**src/rtl/matrix_pkg.sv**
```systemverilog
// Shared layout for the matrix loader and the processor: state encoding, header offsets,
// operand base address and default dimension limit.
package matrix_pkg;

    typedef enum logic [2:0] {
        StIdle,
        StHdr,
        StLoad,
        StChk,
        StRun,
        StError
    } state_t;

    localparam int unsigned HDR_ROWS_A      = 0;
    localparam int unsigned HDR_COLS_A      = 1;
    localparam int unsigned HDR_COLS_B      = 2;
    localparam int unsigned A_BASE          = 3;
    localparam int unsigned DEFAULT_MAX_DIM = 16;

    // Bits needed to hold one legal dimension value.
    function automatic int unsigned dim_w(input int unsigned max_dim);
        return $clog2(max_dim + 1);
    endfunction

endpackage

```
**src/rtl/mat_size_calc.sv**
```systemverilog
// Captures the three header dimensions, flags legality on the cols_b byte and registers
// the element count rows_a*cols_a + cols_a*cols_b without truncation.
module mat_size_calc
    import matrix_pkg::*;
#(
    parameter int unsigned DATA_W  = 8,
    parameter int unsigned MAX_DIM = DEFAULT_MAX_DIM,
    parameter int unsigned TOT_W   = 2 * dim_w(MAX_DIM) + 1
) (
    input  logic              i_clk,
    input  logic              i_rst_n,
    input  logic [DATA_W-1:0] i_data,
    input  logic              i_cap_rows_a,
    input  logic              i_cap_cols_a,
    input  logic              i_cap_cols_b,
    output logic              o_legal,
    output logic [TOT_W-1:0]  o_total
);

    localparam int unsigned       DIM_W     = dim_w(MAX_DIM);
    localparam int unsigned       PROD_W    = 2 * DIM_W;
    localparam logic [DATA_W-1:0] MAX_DIM_V = DATA_W'(MAX_DIM);

    logic [DATA_W-1:0] r_rows_a;
    logic [DATA_W-1:0] r_cols_a;
    logic [TOT_W-1:0]  r_total;
    logic [PROD_W-1:0] w_prod_a;
    logic [PROD_W-1:0] w_prod_b;
    logic [TOT_W-1:0]  w_total;

    function automatic logic dim_ok(input logic [DATA_W-1:0] d);
        return (d != '0) && (d <= MAX_DIM_V);
    endfunction

    // cols_b is taken straight from the input so the verdict is ready on the same edge.
    always_comb begin
        o_legal  = dim_ok(r_rows_a) && dim_ok(r_cols_a) && dim_ok(i_data);
        w_prod_a = PROD_W'(r_rows_a[DIM_W-1:0]) * PROD_W'(r_cols_a[DIM_W-1:0]);
        w_prod_b = PROD_W'(r_cols_a[DIM_W-1:0]) * PROD_W'(i_data[DIM_W-1:0]);
        w_total  = TOT_W'(w_prod_a) + TOT_W'(w_prod_b);
    end

    always_ff @(posedge i_clk) begin
        if (!i_rst_n) begin
            r_rows_a <= '0;
            r_cols_a <= '0;
            r_total  <= '0;
        end else begin
            if (i_cap_rows_a) r_rows_a <= i_data;
            if (i_cap_cols_a) r_cols_a <= i_data;
            if (i_cap_cols_b) r_total  <= w_total;
        end
    end

    assign o_total = r_total;

endmodule

```
**src/rtl/matrix_loader.sv**
```systemverilog
// Host byte-stream loader: parses the dimension header, writes header and operands into
// data memory, then starts the processor. Optional checksum byte: MATRIX_LOADER_CHECKSUM_EN.
module matrix_loader
    import matrix_pkg::*;
#(
    parameter int unsigned DATA_W  = 8,
    parameter int unsigned ADDR_W  = 12,
    parameter int unsigned MAX_DIM = DEFAULT_MAX_DIM
) (
    input  logic              clock,
    input  logic              reset_n,
    input  logic [DATA_W-1:0] in_data,
    input  logic              in_valid,
    output logic              in_ready,
    output logic              dm_we,
    output logic [ADDR_W-1:0] dm_addr,
    output logic [DATA_W-1:0] dm_wdata,
    output logic              start_process,
    input  logic              proc_done,
    output logic              busy,
    output logic              err
);

    localparam int unsigned TOT_W = 2 * dim_w(MAX_DIM) + 1;

    state_t            r_state;
    state_t            w_state_next;
    logic              r_armed;
    logic              r_hdr_second;
    logic [TOT_W-1:0]  r_elem_cnt;
    logic              r_we;
    logic [ADDR_W-1:0] r_addr;
    logic [DATA_W-1:0] r_wdata;
`ifdef MATRIX_LOADER_CHECKSUM_EN
    logic [DATA_W-1:0] r_sum;
`endif

    logic              w_fire;
    logic              w_we_next;
    logic [ADDR_W-1:0] w_addr_next;
    logic              w_cap_rows_a;
    logic              w_cap_cols_a;
    logic              w_cap_cols_b;
    logic              w_legal;
    logic [TOT_W-1:0]  w_total;
    logic              w_last_elem;

    mat_size_calc #(
        .DATA_W  (DATA_W),
        .MAX_DIM (MAX_DIM),
        .TOT_W   (TOT_W)
    ) u_size_calc (
        .i_clk        (clock),
        .i_rst_n      (reset_n),
        .i_data       (in_data),
        .i_cap_rows_a (w_cap_rows_a),
        .i_cap_cols_a (w_cap_cols_a),
        .i_cap_cols_b (w_cap_cols_b),
        .o_legal      (w_legal),
        .o_total      (w_total)
    );

    // r_armed keeps in_ready low for the first cycle after a reset edge.
    assign in_ready    = r_armed && (r_state inside {StIdle, StHdr, StLoad, StChk});
    assign w_fire      = in_valid && in_ready;
    assign w_last_elem = (r_elem_cnt == (w_total - TOT_W'(1)));

    always_comb begin
        w_state_next = r_state;
        w_we_next    = 1'b0;
        w_addr_next  = r_addr;
        w_cap_rows_a = 1'b0;
        w_cap_cols_a = 1'b0;
        w_cap_cols_b = 1'b0;
        unique case (r_state)
            StIdle: begin
                if (w_fire) begin
                    w_state_next = StHdr;
                    w_cap_rows_a = 1'b1;
                    w_we_next    = 1'b1;
                    w_addr_next  = ADDR_W'(HDR_ROWS_A);
                end
            end
            StHdr: begin
                if (w_fire) begin
                    w_we_next = 1'b1;
                    if (!r_hdr_second) begin
                        w_cap_cols_a = 1'b1;
                        w_addr_next  = ADDR_W'(HDR_COLS_A);
                    end else begin
                        w_cap_cols_b = 1'b1;
                        w_addr_next  = ADDR_W'(HDR_COLS_B);
                        w_state_next = w_legal ? StLoad : StError;
                    end
                end
            end
            StLoad: begin
                if (w_fire) begin
                    w_we_next   = 1'b1;
                    w_addr_next = ADDR_W'(A_BASE) + ADDR_W'(r_elem_cnt);
                    if (w_last_elem) begin
`ifdef MATRIX_LOADER_CHECKSUM_EN
                        w_state_next = StChk;
`else
                        w_state_next = StRun;
`endif
                    end
                end
            end
`ifdef MATRIX_LOADER_CHECKSUM_EN
            StChk: begin
                if (w_fire) begin
                    w_state_next = (in_data == r_sum) ? StRun : StError;
                end
            end
`endif
            StRun: begin
                if (proc_done) w_state_next = StIdle;
            end
            StError: begin
                w_state_next = StError;
            end
            default: begin
                w_state_next = StIdle;
            end
        endcase
    end

    always_ff @(posedge clock) begin
        if (!reset_n) begin
            r_state      <= StIdle;
            r_armed      <= 1'b0;
            r_hdr_second <= 1'b0;
            r_elem_cnt   <= '0;
            r_we         <= 1'b0;
            r_addr       <= '0;
            r_wdata      <= '0;
        end else begin
            r_state <= w_state_next;
            r_armed <= 1'b1;
            r_we    <= w_we_next;
            r_addr  <= w_addr_next;
            if (w_we_next) r_wdata <= in_data;
            if (w_cap_rows_a) r_hdr_second <= 1'b0;
            else if (w_cap_cols_a) r_hdr_second <= 1'b1;
            if (w_cap_cols_b) r_elem_cnt <= '0;
            else if ((r_state == StLoad) && w_fire) r_elem_cnt <= r_elem_cnt + TOT_W'(1);
        end
    end

`ifdef MATRIX_LOADER_CHECKSUM_EN
    // Running sum of every byte that gets written: header plus elements.
    always_ff @(posedge clock) begin
        if (!reset_n) begin
            r_sum <= '0;
        end else if (w_cap_rows_a) begin
            r_sum <= in_data;
        end else if (w_we_next) begin
            r_sum <= r_sum + in_data;
        end
    end
`endif

    assign dm_we         = r_we;
    assign dm_addr       = r_addr;
    assign dm_wdata      = r_wdata;
    assign start_process = (r_state == StRun);
    assign busy          = (r_state != StIdle);
    assign err           = (r_state == StError);

endmodule

```
**config.mk**
```make
export PLATFORM = ihp-sg13g2
export DESIGN_NAME = matrix_loader
export DESIGN_NICKNAME = d
export VERILOG_FILES = /design/src/rtl/matrix_pkg.sv /design/src/rtl/mat_size_calc.sv /design/src/rtl/matrix_loader.sv
export SDC_FILE = /design/constraint.sdc
export NUM_CORES = 1
export LEC_CHECK = 0
export BUFFER_PORTS_ARGS = -buffer_cell sg13g2_buf_2
export CAP_MARGIN = 20
export CELL_PAD_IN_SITES_DETAIL_PLACEMENT = 1
export CELL_PAD_IN_SITES_GLOBAL_PLACEMENT = 1
export CORE_MARGIN = 20
export CORE_UTILIZATION = 44
export DETAILED_ROUTE_END_ITERATION = 8
export PLACE_DENSITY_LB_ADDON = 0.1
export SETUP_SLACK_MARGIN = 0.3
export SLEW_MARGIN = 20
export SYNTH_ARGS = -nofsm -noshare
export SYNTH_HDL_FRONTEND = slang
export SYNTH_SLANG_ARGS = --single-unit
```
**constraint.sdc**
```tcl
create_clock -name clock -period 2.51 [get_ports clock]
set_input_delay 0.251 -clock clock [delete_from_list [all_inputs] [get_ports clock]]
set_output_delay 0.251 -clock clock [all_outputs]
set_load 0.01 [all_outputs]
```
==> run summary, run 1 <==
Maximum vdd drop = 4920 uV
Pin count of the biggest net entering global routing = 17
Final core occ = 0.554
Unrepaired setup endpoints after global routing = true
Pre-Repair DR Iteration Count = 4
Initial drt markers = 301
Die area = 0.0386 sq mm
Detailed placement HPWL = 19,800 um
Vias per Instance = 5.85
Die Span Y = 197 um
Tap cells = 0
Grt ovf = 0
Max-slew violation count = 0
Clock H-tree levels = 4
Max cap viols = 0
Synth Instances = 828
WS Path Type = flip-flop to flip-flop
Core Rows = 40
Layout cell share with drive strength beyond 1 = 0.122
Seq/Total Area, Yosys = 0.291
Drt drc = 0
Top-count cell post-synth = nand2_1
Final setup viols = 0
Minimum clock period = 2500 ps
Violations in the final reports = max-fanout violations
Worst min path class = primary input to flip-flop
Top cells by count, synth = nand2_1, nor2_1, xnor2_1, a21oi_1, dfrbpq_1
Antenna fix cells = 0
Minimum hold slack = 118 ps
PortBufs = 36
Worst Setup End Kind = flip-flop
Area delta synth->final = 21.2%
Final-report hold violation count = 0
Worst-Skew Late Latency = 290 ps
Worst-margin pin slew = 446 ps
Synth cell types = 35
Status = complete, but fails checks
Ys flop type = dfrbpq_1
Required @ worst endpoint = 2650 ps
Initial core utilization = 0.457
First-pass GRT wire length = 40,300 um
Core area = 0.0236 sq mm
GRT Util Overall = 0.0868
Final WL = 25,000 um
Root Driver = buf_8
Synth Area per Inst = 13.0 sq um
Pwr dens = 224 mW/mm^2
Vias in the first global route = 6,254
Leading area contributor after synthesis = dfrbpq_1
WP data arrival = 2640 ps
Syn Std Cell Area = 0.0108 sq mm
Max Freq = 400 MHz
GPL Wtd Cong = 0.510
Synth Warn # = 1
Pleak = 605 nW
Post-route ant nets = 0
Synth Register Bits = 64
Clk buf depth = 2
Clock slew at reported path FFs = 30 ps
CTS Sinks = 64
Routed length per instance = 23.8 um
Inserted Clock Buffers = 17
Pins over their fanout limit = 1
Startpoint types = flip-flop
CTS tree = done
Top cell type's share of synthesized area = 0.291
Worst Clk Skew = 4.54 ps
Max transition margin = 0.822
Initial antenna violation count = 0
Fin nets = 1,066
Period utilisation layout = 0.995
Maximum fanout along the worst path = 7
I/O Pins = 37
Via Count = 6,157
Die Wd = 197 um
Area contributors post-synth = dfrbpq_1, xnor2_1, nand2_1
[report_power, final]
group          internal [mW]  switching [mW]
Clock                  0.951           0.358
Combinational         0.0811           0.127
Sequential              1.40          0.0109
Total                   2.44           0.497
[final timing paths]
kind                                         from                                  end  depth (start not counted)  slack (ps)
min                                       reset_n                      r_armed$_DFF_P_                          1         120
max reg2reg  u_size_calc.r_cols_a[1]$_SDFFE_PN0P_  u_size_calc.o_total[9]$_SDFFE_PN0P_                         15          10
max          u_size_calc.r_cols_a[1]$_SDFFE_PN0P_  u_size_calc.o_total[9]$_SDFFE_PN0P_                         15          10
min reg2reg               dm_addr[0]$_SDFFE_PN0P_              dm_addr[0]$_SDFFE_PN0P_                          2         300
[flip-flops by register name, summed over array words and instances, names as in the netlist]
register,flops
u_size_calc.r_cols_a,8
dm_wdata,8
dm_addr,12
u_size_calc.r_rows_a,8
dm_we,1
u_size_calc.o_total,11
r_state,3
r_armed,1
r_hdr_second,1
r_elem_cnt,11
[cells in the final DEF, fill, tap and decap left out, types with 9 or more instances in the layout]
master	instances
tiehi	64
buf_1	143
nor3_1	21
inv_1	16
a22oi_1	23
nand2_2	13
buf_2	66
dfrbpq_1	59
a221oi_1	11
nand2_1	118
xnor2_1	67
o21ai_1	45
nand2b_1	27
a21oi_2	9
nor2b_1	22
and2_1	25
buf_16	16
nor4_1	9
nand3b_1	9
a21o_1	20
a21oi_1	58
nor2_1	78
nand4_1	17
xor2_1	35
nand3_1	30
[routing by layer]
metal | up-vias | wire [um] | share of wire | track usage
Metal5 | - | 0 | 0 | 0
Metal4 | 0 | 718 | 0.029 | 0.00252
Metal2 | 2809 | 14900 | 0.59 | 0.240
Metal1 | 3225 | - | - | -
Metal3 | 123 | 9440 | 0.38 | 0.119
[cell families after synthesis]
kind of cell / count (synthesis) / share of synthesized area
compound gates: 167 / 0.158
xor+xnor: 102 / 0.137
buf+inv: 89 / 0.0858
flops: 64 / 0.291
mux: 9 / 0.0153
other cells: 1 / 0.000673
simple gates: 396 / 0.312
[through the flow]
stage / setup WS (ps) / power [mW] / TNS, ps / cell area [sq um] / std cells
3_5_place_dp: -82.5 / 1.62 / -271 / 11800 / 989
2_1_floorplan: 155 / 1.57 / 0 / 11300 / 891
6_report: 12.4 / 2.93 / 0 / 13100 / 1052
3_3_place_gp: -13.7 / 1.61 / -13.7 / 11800 / 989
4_1_cts: 77.0 / 2.95 / 0 / 12800 / 1036
5_1_grt: -180 / 3.02 / -784 / 13100 / 1052
[layout make-up]
class                   instances  area [sq um]
clock buffers                  17           749
repair buffers                217          1810
multi-input cells             674          6820
fillers                      1790         10500
tie cells                      64           464
inverters                      16          87.1
flip-flops and latches         64          3140
[critical path, stage by stage, from the launching register on]
cell	delay, ps
dfrbpq_2	240
nand2_2	70
xor2_1	200
xor2_1	220
xnor2_1	140
xnor2_1	110
buf_2	120
mux2_2	200
o21ai_1	130
nand3_1	160
buf_1	110
a21o_1	130
a221oi_1	210
nand2_2	80
and2_2	100
a221oi_1	130
[what timing repair did]
action	in CTS	in global routing
pin swaps	34	35
resized for setup	28	25
hold buffers	0	0
endpoints found under the setup margin	7	7
setup buffers	30	16
hold endpoints to repair	0	0
Power figures use the tool's default switching activity.
==> inputs of run 2 (changes only) <==
Settings changed: CORE_UTILIZATION 44 to 40, RECOVER_POWER set to 50.
==> run 2 against run 1 <==
The run ends with max-fanout violations, negative setup slack unresolved. Worst setup slack worse by 18 ps. Critical path depth up 5. Non-clock buffer count down 18. Core utilization down 6.0 points.
==> run summary, run 2 (synthesis gave the netlist of run 1 again) <==
Cts hold-fix bufs = 0 (unchanged)
Worst r2r src = u_size_calc.r_cols_a[1]$_SDFFE_PN0P_
Most frequent CP cell = buf_2
Detailed placement HPWL = 19,900 um (+0.46%)
WP data arrival = 2680 ps (+40 ps)
Final core occ = 0.494 (-0.0601)
GPL Wtd Cong = 0.510 (about the same)
Final worst slack = -5.51 ps (-17.9 ps)
WL Metal2 = 14,200 um (-4.7%)
Worst-margin pin slew = 587 ps (+142 ps)
Clock slew at reported path FFs = 30 ps (about the same)
R2R Setup Slk = -6 ps (-20 ps)
Metal3 routed WL = 9830 um (+4.2%)
Routed length per instance = 24.0 um (+0.80%)
Worst Clk Skew = 16.3 ps (+11.8 ps)
I/O Pins = 37 (unchanged)
Drt drc = 0 (unchanged)
Unrepaired setup endpoints after global routing = true
CP startpoint = u_size_calc.r_cols_a[1]$_SDFFE_PN0P_
Initial antenna violation count = 0 (unchanged)
Startpoint types = flip-flop
Die Span Y = 204 um (+3.9%)
Vias per Instance = 5.82 (-0.64%)
Grt ovf = 0 (unchanged)
Layout cell share with drive strength beyond 1 = 0.0841 (-0.0375)
Hold Path Sink = u_size_calc.r_cols_a[5]$_SDFFE_PN0P_
Design area = 0.0128 sq mm (-1.8%)
Status = complete, but fails checks
GRT Util Overall = 0.0801 (-0.00670)
Hold path start = in_data[5]
Minimum hold slack = 150 ps (+32.9 ps)
Maximum vdd drop = 31,000 uV (+530%)
Max cap viols = 0 (unchanged)
Fin nets = 1,048 (-1.7%)
Max-slew violation count = 0 (unchanged)
Worst min path class = primary input to flip-flop
WS Path Type = flip-flop to flip-flop
Required @ worst endpoint = 2680 ps (+30 ps)
Area after DPL = 0.0117 sq mm (-0.85%)
PortBufs = 36 (unchanged)
Fillers = 1,916 (+7.0%)
CP max stage delay = 200 ps (-40 ps)
Critical path, cell by cell = buf_8 > buf_2 > nand2_2 > a21o_1 > o21ai_1 > xnor2_1 > xnor2_1 > xnor2_1 > buf_2 > buf_2 > buf_2 > buf_1 > buf_2 > or3_1 > nand4_1 > a21o_1 > buf_1 > and2_1 > a221oi_1 > nor3_1
Via Count = 6,013 (-2.3%)
Die Wd = 204 um (+3.9%)
Top routing layer in use = Metal4
Fin cells = 1,034 (-1.7%)
Worst r2r path cells = 20 (+5)
Pleak = 778 nW (+29%)
Antenna fix cells = 0 (unchanged)
Commonest non-fill, non-tap cell in the layout = buf_1
Number of flip-flops in the largest register = 12 (unchanged)
First-pass GRT wire length = 39,800 um (-1.3%)
Metal4 wire len = 799 um (+11%)
Pin count of the biggest net entering global routing = 17 (unchanged)
Max Freq = 398 MHz (-0.71%)
Pwr dens = 229 mW/mm^2 (+2.2%)
Placed insts = 974 (-1.5%)
Root Driver = buf_8
Core area = 0.0260 sq mm (+10%)
Setup TNS = -5.51 ps (-5.51 ps)
Reg-to-reg endpoint = u_size_calc.o_total[8]$_SDFFE_PN0P_
Core Rows = 42 (+5.0%)
Worst-Skew Late Latency = 300 ps (about the same)
Max transition margin = 0.766 (-0.0565)
Post-route ant nets = 0 (unchanged)
Inserted Clock Buffers = 17 (unchanged)
Clock H-tree levels = 4 (unchanged)
Pre-Repair DR Iteration Count = 4 (unchanged)
Worst Setup End Kind = flip-flop
Pins over their fanout limit = 1 (unchanged)
Final WL = 24,800 um (-0.93%)
Initial drt markers = 335 (+11%)
CTS tree = done
Clk buf depth = 2 (unchanged)
Final setup viols = 1 (+1)
Tap cells = 0 (unchanged)
Slowest CP cell = dfrbpq_2
Minimum clock period = 2520 ps (+17.9 ps)
Die area = 0.0417 sq mm (+7.9%)
Initial core utilization = 0.415 (-0.0422)
CTS Sinks = 64 (unchanged)
Final-report hold violation count = 0 (unchanged)
Commonest non-fill, non-tap cells in the layout = buf_1, nand2_1, nor2_1, xnor2_1, tiehi
Area delta synth->final = 19.0%
Period utilisation layout = 1.00 (+0.00713)
Violations in the final reports = max-fanout violations, negative setup slack
Hold path cells = 3 (+2)
Vias in the first global route = 6,115 (-2.2%)
Maximum fanout along the worst path = 8 (+1)
-- run 2: changes by cell type in the layout (fill, tap and decap cells not counted), moves of 4 or more --
cell and change:
nand2_2 -4, buf_2 -32, buf_1 +13, nand2_1 +4
-- run 2: area by class of cell --
type	count	area (sq um)	share of cell area
clock buffer	17	749	0.0584
inverter	16	87.1	0.00678
multi-input combinational	674	6760	0.527
sequential	64	3150	0.245
tie	64	464	0.0362
timing repair buffer	199	1630	0.127
-- run 2: timing repair --
item                       4_1_cts  5_1_grt
setup endpoints to repair        7        7
resized for setup               20       16
pin swaps                       29       22
setup buffers                   30       13
gates cloned                     0        0
-- run 2: worst max-delay path by stage --
| stage | end | slack (ps) | depth (start not counted) |
|---|---|---|---|
| floorplan | u_size_calc.o_total[9]$_SDFFE_PN0P_ | 150 | 15 |
| global placement | u_size_calc.o_total[6]$_SDFFE_PN0P_ | -80 | 15 |
| detailed placement | u_size_calc.o_total[6]$_SDFFE_PN0P_ | -210 | 15 |
| CTS | u_size_calc.o_total[7]$_SDFFE_PN0P_ | 90 | 19 |
| global route | u_size_calc.o_total[8]$_SDFFE_PN0P_ | -220 | 18 |
| finish | u_size_calc.o_total[8]$_SDFFE_PN0P_ | -6 | 20 |
-- run 2: worst max-delay path: cells and delay by family, from the launching register on --
family | cells | cell delay (ps)
and+or+nand+nor | 5 | 500
AOI/OAI and AO/OA | 4 | 510
buffers and inverters | 8 | 710
DFF | 1 | 200
xor gates and xnor gates | 3 | 460
-- run 2: routing by layer --
layer | vias up | track usage
Metal5 | - | 0
Metal4 | 0 | 0.00338
Metal3 | 128 | 0.112
Metal2 | 2699 | 0.218
Metal1 | 3186 | -
-- run 2: metrics by stage --
stage	total power, mW	setup WS (ps)
floorplan	1.57	155
global placement	1.61	-78.5
detailed placement	1.62	-205
global route	3.03	-219
CTS	2.96	91.3
finish	2.94	-5.51
-- run 2: power breakdown --
| part | switching, mW | internal [mW] |
|---|---|---|
| combinational | 0.125 | 0.0789 |
| clock | 0.373 | 0.952 |
| sequential | 0.0107 | 1.40 |
| total | 0.508 | 2.43 |
==> inputs of run 3 (changes only) <==
Settings changed: BUFFER_PORTS_ARGS -buffer_cell sg13g2_buf_2 to unset, DONT_BUFFER_PORTS set to 1.
==> run 3 against run 2 <==
The run still ends with max-fanout violations, negative setup slack unresolved. Design area down 3.3%. Clock power is essentially flat. Critical path depth down 3. Sequential share of layout area up 0.83 points. First-iteration DRC count is 17% lower. Non-clock buffer count shrank 60. Combinational power down 17%.
==> run summary, run 3 (synthesis gave the netlist of run 1 again) <==
Status = complete, but fails checks
Violations in the final reports = max-fanout violations, negative setup slack
Minimum clock period = 2510 ps (-1.32 ps)
Design area = 0.0124 sq mm (-3.3%)
Startpoint types = flip-flop
Layout cell share with drive strength beyond 1 = 0.0914 (+0.00724)
Max Freq = 398 MHz (about the same)
Worst Setup End Kind = flip-flop
Root Driver = buf_8
Commonest non-fill, non-tap cells in the layout = nand2_1, buf_1, nor2_1, xnor2_1, tiehi
Unrepaired setup endpoints after global routing = true
Max-slew violation count = 0 (unchanged)
Pre-Repair DR Iteration Count = 4 (unchanged)
WS Path Type = flip-flop to flip-flop
Metal4 wire len = 539 um (-33%)
Worst min path class = primary input to flip-flop
Net Sw Frac = 0.167 (-0.00548)
Die Wd = 204 um (unchanged)
Pwr dens = 234 mW/mm^2 (+2.2%)
Via Count = 5,798 (-3.6%)
Core area = 0.0260 sq mm (unchanged)
Maximum fanout along the worst path = 6 (-2)
Clock slew at reported path FFs = 30 ps (about the same)
Max cap viols = 0 (unchanged)
Core Rows = 42 (unchanged)
CTS tree = done
Clock network power share = 0.455 (+0.005)
Placed insts = 904 (-7.2%)
Period utilisation layout = 1.00 (about the same)
Die Span Y = 204 um (unchanged)
Pre-CTS setup slack = -192 ps (+13.3 ps)
CP startpoint = u_size_calc.r_cols_a[1]$_SDFFE_PN0P_
CTS Sinks = 64 (unchanged)
Grt ovf = 0 (unchanged)
Pins over their fanout limit = 1 (unchanged)
Initial core utilization = 0.415 (unchanged)
Required @ worst endpoint = 2670 ps (about the same)
Post-route ant nets = 0 (unchanged)
Area after DPL = 0.0111 sq mm (-5.1%)
Die area = 0.0417 sq mm (unchanged)
Initial antenna violation count = 0 (unchanged)
Final setup viols = 1 (unchanged)
Fin nets = 988 (-5.7%)
Routed length per instance = 25.0 um (+4.1%)
WL Metal2 = 14,000 um (-1.5%)
Worst-Skew Late Latency = 300 ps (about the same)
Clock H-tree levels = 4 (unchanged)
GRT Util Overall = 0.0787 (-0.00144)
Vias per Instance = 5.95 (+2.4%)
Tap cells = 0 (unchanged)
GPL Wtd Cong = 0.494 (-3.2%)
Number of flip-flops in the largest register = 12 (unchanged)
PortBufs = 0 (-100%)
Vias in the first global route = 5,996 (-1.9%)
Pleak = 802 nW (+3.0%)
Final-report hold violation count = 0 (unchanged)
Fin cells = 974 (-5.8%)
Commonest non-fill, non-tap cell in the layout = nand2_1
First-pass GRT wire length = 38,900 um (-2.1%)
WP data arrival = 2680 ps (about the same)
Total power = 2.91 mW (-1.1%)
Clk buf depth = 2 (unchanged)
Final worst slack = -4.19 ps (+1.32 ps)
Initial drt markers = 278 (-17%)
Metal3 routed WL = 9820 um (about the same)
Proportion of power drawn by combinational gates = 0.058 (-0.011)
Max transition margin = 0.831 (+0.0653)
Int Pwr = 2.42 mW (-0.46%)
Hold path start = reset_n
Worst r2r src = u_size_calc.r_cols_a[1]$_SDFFE_PN0P_
Antenna fix cells = 0 (unchanged)
Drt drc = 0 (unchanged)
Maximum vdd drop = 18,600 uV (-40%)
P_sw = 0.487 mW (-4.3%)
Area delta synth->final = 15.1%
I/O Pins = 37 (unchanged)
Inserted Clock Buffers = 17 (unchanged)
Pin count of the biggest net entering global routing = 24 (+7)
Worst Clk Skew = 13.0 ps (-3.26 ps)
Worst-margin pin slew = 423 ps (-164 ps)
Final WL = 24,300 um (-1.9%)
Detailed placement HPWL = 19,300 um (-3.0%)
Sequential share of power = 0.487 (+0.006)
run 3: timing repair:
| item | in CTS | in global routing |
|---|---|---|
| setup buffers | 28 | 24 |
| hold buffers | 1 | 0 |
| setup endpoints to repair | 6 | 7 |
| resized for setup | 25 | 23 |
| hold endpoints to repair | 1 | 0 |
| pin swaps | 33 | 38 |
run 3: cell type report:
cell class / count / area [sq um]
clock buffers: 17 / 749
fillers: 1942 / 13600
inverters: 16 / 87.1
multi-input cells: 674 / 6820
flip-flops and latches: 64 / 3150
tie cells: 64 / 464
repair buffers: 139 / 1140
run 3: final timing paths:
check	endpoint	slack (ps)	depth (start not counted)
setup / recovery	u_size_calc.o_total[9]$_SDFFE_PN0P_	-4	17
hold / removal	u_size_calc.o_total[4]$_SDFFE_PN0P_	40	1
setup reg to reg	u_size_calc.o_total[9]$_SDFFE_PN0P_	-4	17
hold reg to reg	u_size_calc.r_rows_a[5]$_SDFFE_PN0P_	310	2
run 3: power by group through the flow:
stage	sequential, mW	clock (mW)	combinational (mW)
2_1_floorplan	1.42	0	0.149
3_3_place_gp	1.43	0	0.147
3_5_place_dp	1.43	0	0.153
4_1_cts	1.42	1.35	0.160
5_1_grt	1.42	1.39	0.191
6_report	1.42	1.32	0.170
run 3: metal layers:
metal / up-vias / global-route usage / share of wire
Metal5: - / 0 / 0
Metal4: 0 / 0 / 0.022
Metal3: 99 / 0.114 / 0.40
Metal2: 2640 / 0.212 / 0.57
Metal1: 3059 / - / -
run 3: per-stage QoR:
step	util	TNS (ps)	hold slack, ps
2_1_floorplan	-	0	281
3_3_place_gp	0.426	-29.1	288
3_5_place_dp	0.426	-381	288
4_1_cts	0.467	0	34.7
5_1_grt	0.478	-745	18.4
6_report	0.478	-4.19	40.3
run 3: worst max-delay path, stage by stage (launching register included):
cell      delay (ps)
dfrbpq_2         230
buf_2            100
buf_8             70
a22oi_1           80
o21ai_1          160
xor2_1           160
xnor2_1          120
buf_2            130
o21ai_1          110
a21o_1           140
nand4_1          140
xor2_1           160
buf_2            120
nand2b_1         110
a221oi_1         230
nand2_2           90
and2_1           100
a221oi_1         140
